<file path="config.mk">
export PLATFORM = ihp-sg13g2
export DESIGN_NAME = pipe_stage_reg
export DESIGN_NICKNAME = d
export VERILOG_FILES = /design/src/rtl/pipe_stage_reg.sv
export SDC_FILE = /design/constraint.sdc
export NUM_CORES = 1
export LEC_CHECK = 0
export ABC_AREA = 1
export BUFFER_PORTS_ARGS = -buffer_cell sg13g2_buf_2
export CORE_UTILIZATION = 40
export DETAILED_ROUTE_END_ITERATION = 16
export PLACE_DENSITY = 0.74
export SLEW_MARGIN = 20
export SYNTH_ARGS = -nofsm -noshare
export SYNTH_HDL_FRONTEND = slang
export SYNTH_SLANG_ARGS = --single-unit
</file>
<file path="constraint.sdc">
create_clock -name clk -period 0.9 [get_ports clk]
set_input_delay 0.09 -clock clk [delete_from_list [all_inputs] [get_ports clk]]
set_output_delay 0.09 -clock clk [all_outputs]
set_load 0.02 [all_outputs]
</file>
<file path="src/rtl/pipe_stage_reg.sv">
// -----------------------------------------------------------------------------
// pipe_stage_reg
//
// Purpose:
//   Generic pipeline register for the slots between CPU stages (FI/ID, ID/EX,
//   EX/MA, MA/WB). It carries a datapath payload and a control bundle under a
//   valid/ready handshake. A flush squashes everything the stage holds. An
//   empty slot always presents NOP_CTRL, so no RegWr/MemWr leaks downstream.
//
//   SKID != 0 : two-entry buffer (main + skid). in_ready comes from a
//               register, which cuts the combinational stall path from
//               out_ready back to in_ready.
//   SKID == 0 : one register. in_ready = !out_valid | out_ready
//               (combinational).
//
// Ports:
//   clk        in   rising-edge clock
//   rst        in   synchronous, active-high reset
//   flush      in   squash all held entries (sampled on the rising edge)
//   in_valid   in   upstream payload present
//   in_ready   out  stage accepts; transfer when in_valid & in_ready
//   in_data    in   upstream payload [DATA_W]
//   in_ctrl    in   upstream control bundle [CTRL_W]
//   out_valid  out  head entry valid
//   out_ready  in   downstream accepts; transfer when out_valid & out_ready
//   out_data   out  head payload [DATA_W]
//   out_ctrl   out  head control [CTRL_W]; NOP_CTRL while out_valid = 0
//   occupancy  out  entries held (0..2; at most 1 when SKID == 0)
// -----------------------------------------------------------------------------
module pipe_stage_reg #(
    parameter int                 DATA_W   = 32,
    parameter int                 CTRL_W   = 10,
    parameter int                 SKID     = 1,
    parameter logic [CTRL_W-1:0]  NOP_CTRL = '0
) (
    input  logic              clk,
    input  logic              rst,
    input  logic              flush,
    input  logic              in_valid,
    output logic              in_ready,
    input  logic [DATA_W-1:0] in_data,
    input  logic [CTRL_W-1:0] in_ctrl,
    output logic              out_valid,
    input  logic              out_ready,
    output logic [DATA_W-1:0] out_data,
    output logic [CTRL_W-1:0] out_ctrl,
    output logic [1:0]        occupancy
);

    // The state encoding equals the number of held entries. This lets
    // occupancy be driven straight from the state register.
    typedef enum logic [1:0] {
        ST_EMPTY = 2'd0,
        ST_ONE   = 2'd1,
        ST_FULL  = 2'd2
    } state_t;

    state_t              state_q, state_d;
    logic [DATA_W-1:0]   main_data_q, main_data_d;
    logic [CTRL_W-1:0]   main_ctrl_q, main_ctrl_d;
    logic [DATA_W-1:0]   skid_data_q, skid_data_d;
    logic [CTRL_W-1:0]   skid_ctrl_q, skid_ctrl_d;

    logic in_xfer;
    logic out_xfer;

    assign out_valid = (state_q != ST_EMPTY);
    assign out_data  = main_data_q;
    assign out_ctrl  = out_valid ? main_ctrl_q : NOP_CTRL;
    assign occupancy = state_q;

    assign in_xfer  = in_valid & in_ready;
    assign out_xfer = out_valid & out_ready;

    generate
        if (SKID != 0) begin : g_skid
            // The register holds "not full after this edge". When the stage
            // is full, a downstream pop does not reopen the input until the
            // next cycle. This is the timing cut the skid buffer exists for.
            logic in_ready_q;

            always_ff @(posedge clk) begin
                if (rst) begin
                    in_ready_q <= 1'b1;
                end else begin
                    in_ready_q <= (state_d != ST_FULL);
                end
            end

            assign in_ready = in_ready_q & ~flush & ~rst;
        end else begin : g_noskid
            assign in_ready = (~out_valid | out_ready) & ~flush & ~rst;
        end
    endgenerate

    // Next-state and datapath steering
    always_comb begin
        state_d     = state_q;
        main_data_d = main_data_q;
        main_ctrl_d = main_ctrl_q;
        skid_data_d = skid_data_q;
        skid_ctrl_d = skid_ctrl_q;

        if (flush) begin
            // A squash drops every entry. Any output transfer in this cycle
            // has already completed downstream, so nothing is replayed.
            state_d = ST_EMPTY;
        end else begin
            case (state_q)
                ST_EMPTY: begin
                    if (in_xfer) begin
                        state_d     = ST_ONE;
                        main_data_d = in_data;
                        main_ctrl_d = in_ctrl;
                    end
                end
                ST_ONE: begin
                    if (in_xfer && out_xfer) begin
                        main_data_d = in_data;
                        main_ctrl_d = in_ctrl;
                    end else if (in_xfer) begin
                        // Only reachable with a skid buffer. Without one,
                        // in_ready at ONE implies out_ready.
                        if (SKID != 0) begin
                            state_d     = ST_FULL;
                            skid_data_d = in_data;
                            skid_ctrl_d = in_ctrl;
                        end
                    end else if (out_xfer) begin
                        state_d = ST_EMPTY;
                    end
                end
                ST_FULL: begin
                    if (out_xfer) begin
                        state_d     = ST_ONE;
                        main_data_d = skid_data_q;
                        main_ctrl_d = skid_ctrl_q;
                    end
                end
                default: begin
                    state_d = ST_EMPTY;
                end
            endcase
        end
    end

    always_ff @(posedge clk) begin
        if (rst) begin
            state_q     <= ST_EMPTY;
            main_data_q <= '0;
            main_ctrl_q <= '0;
            skid_data_q <= '0;
            skid_ctrl_q <= '0;
        end else begin
            state_q     <= state_d;
            main_data_q <= main_data_d;
            main_ctrl_q <= main_ctrl_d;
            skid_data_q <= skid_data_d;
            skid_ctrl_q <= skid_ctrl_d;
        end
    end

endmodule

</file>
==> results.py <==
metrics = {
    "global_route": {
        "grt_pass1_vias": 4633,
        "track_usage_pct": 7.97,
        "grt_max_degree": 17,
        "grt_overflow_total": 0,
        "antenna_found_initial": 0,
        "grt_first_pass_wirelength_um": 30600,
    },
    "clock_tree": {
        "htreeDepth": 4,
        "cts-root-buf": "buf_8",
        "cts_buffers": 17,
        "clock_latency_ns": 0.30,
        "ctsLongestPathBuffers": 2,
        "path_clk_slew_ns": 0.03,
        "cts_tree": "built",
        "cts.sinks": 87,
    },
    "final_layout": {
        "antenna_cells": 0,
        "nFillCells": 1046,
        "area_growth_pct": 59.0,
        "fin_nets": 956,
        "drive_above_1_share_pct": 39.9,
        "final_core_util_pct": 65.0,
    },
    "setup_path": {
        "slowest_stage": "dfrbpq_2",
        "crit_arrival_ns": 1.31,
        "reg2reg_from": "occupancy[0]$_SDFF_PP0_",
        "cp_num_buf_inv": 4,
        "endpoint_kind": "flip-flop",
        "reg2reg_setup_slack_ns": -0.24,
        "path_max_fanout": 6,
        "path_class": "flip-flop to flip-flop",
        "critPathLaunchType": "flip-flop",
        "r2r_end": "main_ctrl_q[5]$_SDFFE_PP0P_",
        "max_stage_delay_ns": 0.20,
        "crit_chain": "buf_2, nand2_2, nand2_2, a21oi_2, nand2_2, buf_8, buf_1, buf_8, nand2_2, nor2b_1",
        "crit_top_cell": "nand2_2",
        "crit_family": "buffers and inverters",
        "r2r.worst_path.cells": 10,
        "cp.required_ns": 1.07,
    },
    "sta": {
        "maxSlewViolCount": 0,
        "setup_viol_count_final": 98,
        "timing.hold.ws_ns": 0.0814,
        "max_clock_freq_mhz": 874,
        "rsz0062_at_grt": "yes",
        "finalCritPeriodShare_pct": 127,
        "min_period_ns": 1.14,
        "clock_skew_ns": 0.0137,
        "final-hold-violation-count": 0,
        "drv_fanout": 1,
        "maxSlewHeadroom_pct": 90.3,
        "worst_slack_ns": -0.244,
        "worst_pin_slew_ns": 0.244,
    },
    "synth": {
        "ys_ff_latch": 87,
        "syn_inst": 598,
        "yosys_warnings": 1,
        "avgSynthCellArea_um2": 15.0,
        "ys_types": 21,
        "yosysSeqAreaShare_pct": 47.4,
        "netlist_area_mm2": 0.00900,
    },
    "placed_design": {
        "dpl.hpwl_um": 14100,
        "port_buffers": 92,
        "gp_congestion": 0.494,
    },
    "power_and_ir_drop": {
        "switchingPower_mw": 1.68,
        "p_leak_nw": 628,
        "swShare_pct": 16.5,
        "vdd_drop_max_mv": 15.7,
        "seqPwrFrac_pct": 52.1,
        "p_per_area_mw_per_mm2": 715,
        "internal-power_mw": 8.55,
        "combPwrFrac_pct": 8.3,
        "power_frac_clock_pct": 39.6,
    },
    "route": {
        "drc": 0,
        "vias": 4546,
        "detail_route.first_pass.iterations": 4,
        "vias_per_cell": 4.93,
        "wire_per_inst_um": 22.6,
        "wirelength_um": 20900,
        "ant_nets": 0,
        "drtIter0Drc": 195,
    },
    "die": {
        "die_h_um": 185,
        "dieWidth_um": 185,
        "ios": 93,
        "n_tap_cell": 0,
        "coreArea_mm2": 0.0220,
        "rows": 39,
        "die_area_mm2": 0.0342,
        "start_util_pct": 40.9,
    },
    "worst_hold_path": {
        "holdPathStages": 3,
        "worstHoldStart": "rst",
        "hold_end": "skid_data_q[16]$_SDFFE_PP0P_",
        "hold_path_class": "primary input to flip-flop",
    },
    "run_status": {
        "outcome": "complete, but fails checks",
        "violations": "max-fanout violations, negative setup slack",
    },
    "flow_run": {
        "timing.max_cap.violations": 0,
    },
}
layout make-up:
cell class                      instances  area (um^2)  area share [%]
Timing Repair Buffer                  249         3910            27.3
Multi-Input combinational cell        448         4510            31.5
Tie cell                               87          631            4.41
Inverter                               19          156            1.09
Clock buffer                           23          793            5.54
Sequential cell                        87         4270            29.8
Clock inverter                          9         49.0           0.342
power by group through the flow:
stage                     sequential [mW]  clock, mW  combinational (mW)
after floorplan                      5.41          0               0.366
after global placement               5.38          0               0.632
after detailed placement             5.38          0               0.638
after CTS                            5.34       4.09               0.804
after global routing                 5.34       4.26               0.917
final                                5.34       4.05               0.847
worst max-delay path by stage:
stage,startpoint,endpoint,cells after the start
6_report,occupancy[0]$_SDFF_PP0_,main_ctrl_q[5]$_SDFFE_PP0P_,10
5_1_grt,occupancy[0]$_SDFF_PP0_,main_ctrl_q[5]$_SDFFE_PP0P_,10
4_1_cts,occupancy[1]$_SDFF_PP0_,main_ctrl_q[2]$_SDFFE_PP0P_,9
3_5_place_dp,rst,main_ctrl_q[2]$_SDFFE_PP0P_,9
3_3_place_gp,occupancy[1]$_SDFF_PP0_,out_data[28]$_SDFFE_PP0P_,9
2_1_floorplan,occupancy[1]$_SDFF_PP0_,main_ctrl_q[3]$_SDFFE_PP0P_,9
synthesized netlist by cell type (all sizes together):
| cell type | count | share of area, % |
|---|---|---|
| nor3 | 43 | 4.3 |
| dfrbpq | 87 | 47 |
| a21oi | 2 | 0.20 |
| buf | 43 | 7.5 |
| nand2b | 32 | 5.0 |
| nor2b | 127 | 13 |
| nor2 | 141 | 11 |
| nand4 | 1 | 0.12 |
| tiehi | 1 | 0.081 |
| nand3 | 43 | 4.3 |
| inv | 19 | 1.2 |
| nand2 | 58 | 5.1 |
| o21ai | 1 | 0.10 |
flip-flops by register name, indices dropped and copies added, names as in the netlist:
name               count
g_skid.in_ready_q      1
main_ctrl_q           10
occupancy              2
out_data              32
skid_ctrl_q           10
skid_data_q           32
layer usage:
metal	routed length, um	vias to the layer above	track usage, %
Metal1	-	2472	-
Metal2	12200	1973	21.5
Metal3	7960	101	11.5
Metal4	722	0	0
Metal5	0	-	0
through the flow:
| step | power, mW | std cells | TNS (ns) | instance area (um^2) | worst slack [ns] |
|---|---|---|---|---|---|
| floorplan | 5.77 | 684 | -3.46 | 9680 | -0.0935 |
| global placement | 6.02 | 825 | -8.51 | 11000 | -0.164 |
| detailed placement | 6.02 | 825 | -10.55 | 11000 | -0.161 |
| CTS | 10.2 | 914 | -10.42 | 13700 | -0.156 |
| global route | 10.5 | 922 | -14.14 | 14300 | -0.290 |
| finish | 10.2 | 922 | -11.25 | 14300 | -0.244 |
layout by cell type (no fill, tap or decap):
master         Yosys  routed
a21oi_2            0       2
inv_1             18      24
nor2b_1          114     101
nand3_1           43      43
buf_16             3      36
o21ai_1            1       1
nor2_2             1      75
nor2b_2           13      26
nand4_1            1       1
inv_16             0       1
inv_4              1       2
buf_8             13      45
inv_8              0       1
buf_2             18      95
nor3_1            43      14
dfrbpq_1          87      85
buf_4              0       9
buf_1              9      45
nand2_1           48      42
nand2b_1           3       3
dlygate4sd3_1      0      42
dfrbpq_2           0       2
nor3_2             0      29
tiehi              1      87
nor2_1           140      66
nand2_2           10      16
nand2b_2          29      29
kinds of logic (layout without fill, tap and decap cells):
logic type,count (synthesis),in the layout,share of synthesized area (%)
AND/OR/NAND/NOR,445,445,43.6
buffers and inverters,62,300,8.67
AO/OA/AOI/OAI,3,3,0.302
flip-flops,87,87,47.4
other,1,87,0.0806
worst min-delay path, cell delays in order:
cell	delay (ns)
buf_2	0.07
buf_1	0.12
nor3_2	0.06
repair_timing:
action	4_1_cts	5_1_grt
setup buffers	15	10
endpoints found under the hold margin	42	0
setup endpoints to repair	95	98
pin swaps	35	19
hold buffers	42	0
gates cloned	0	0
resized for setup	152	68
No activity file was read; power rests on OpenSTA's default activity.
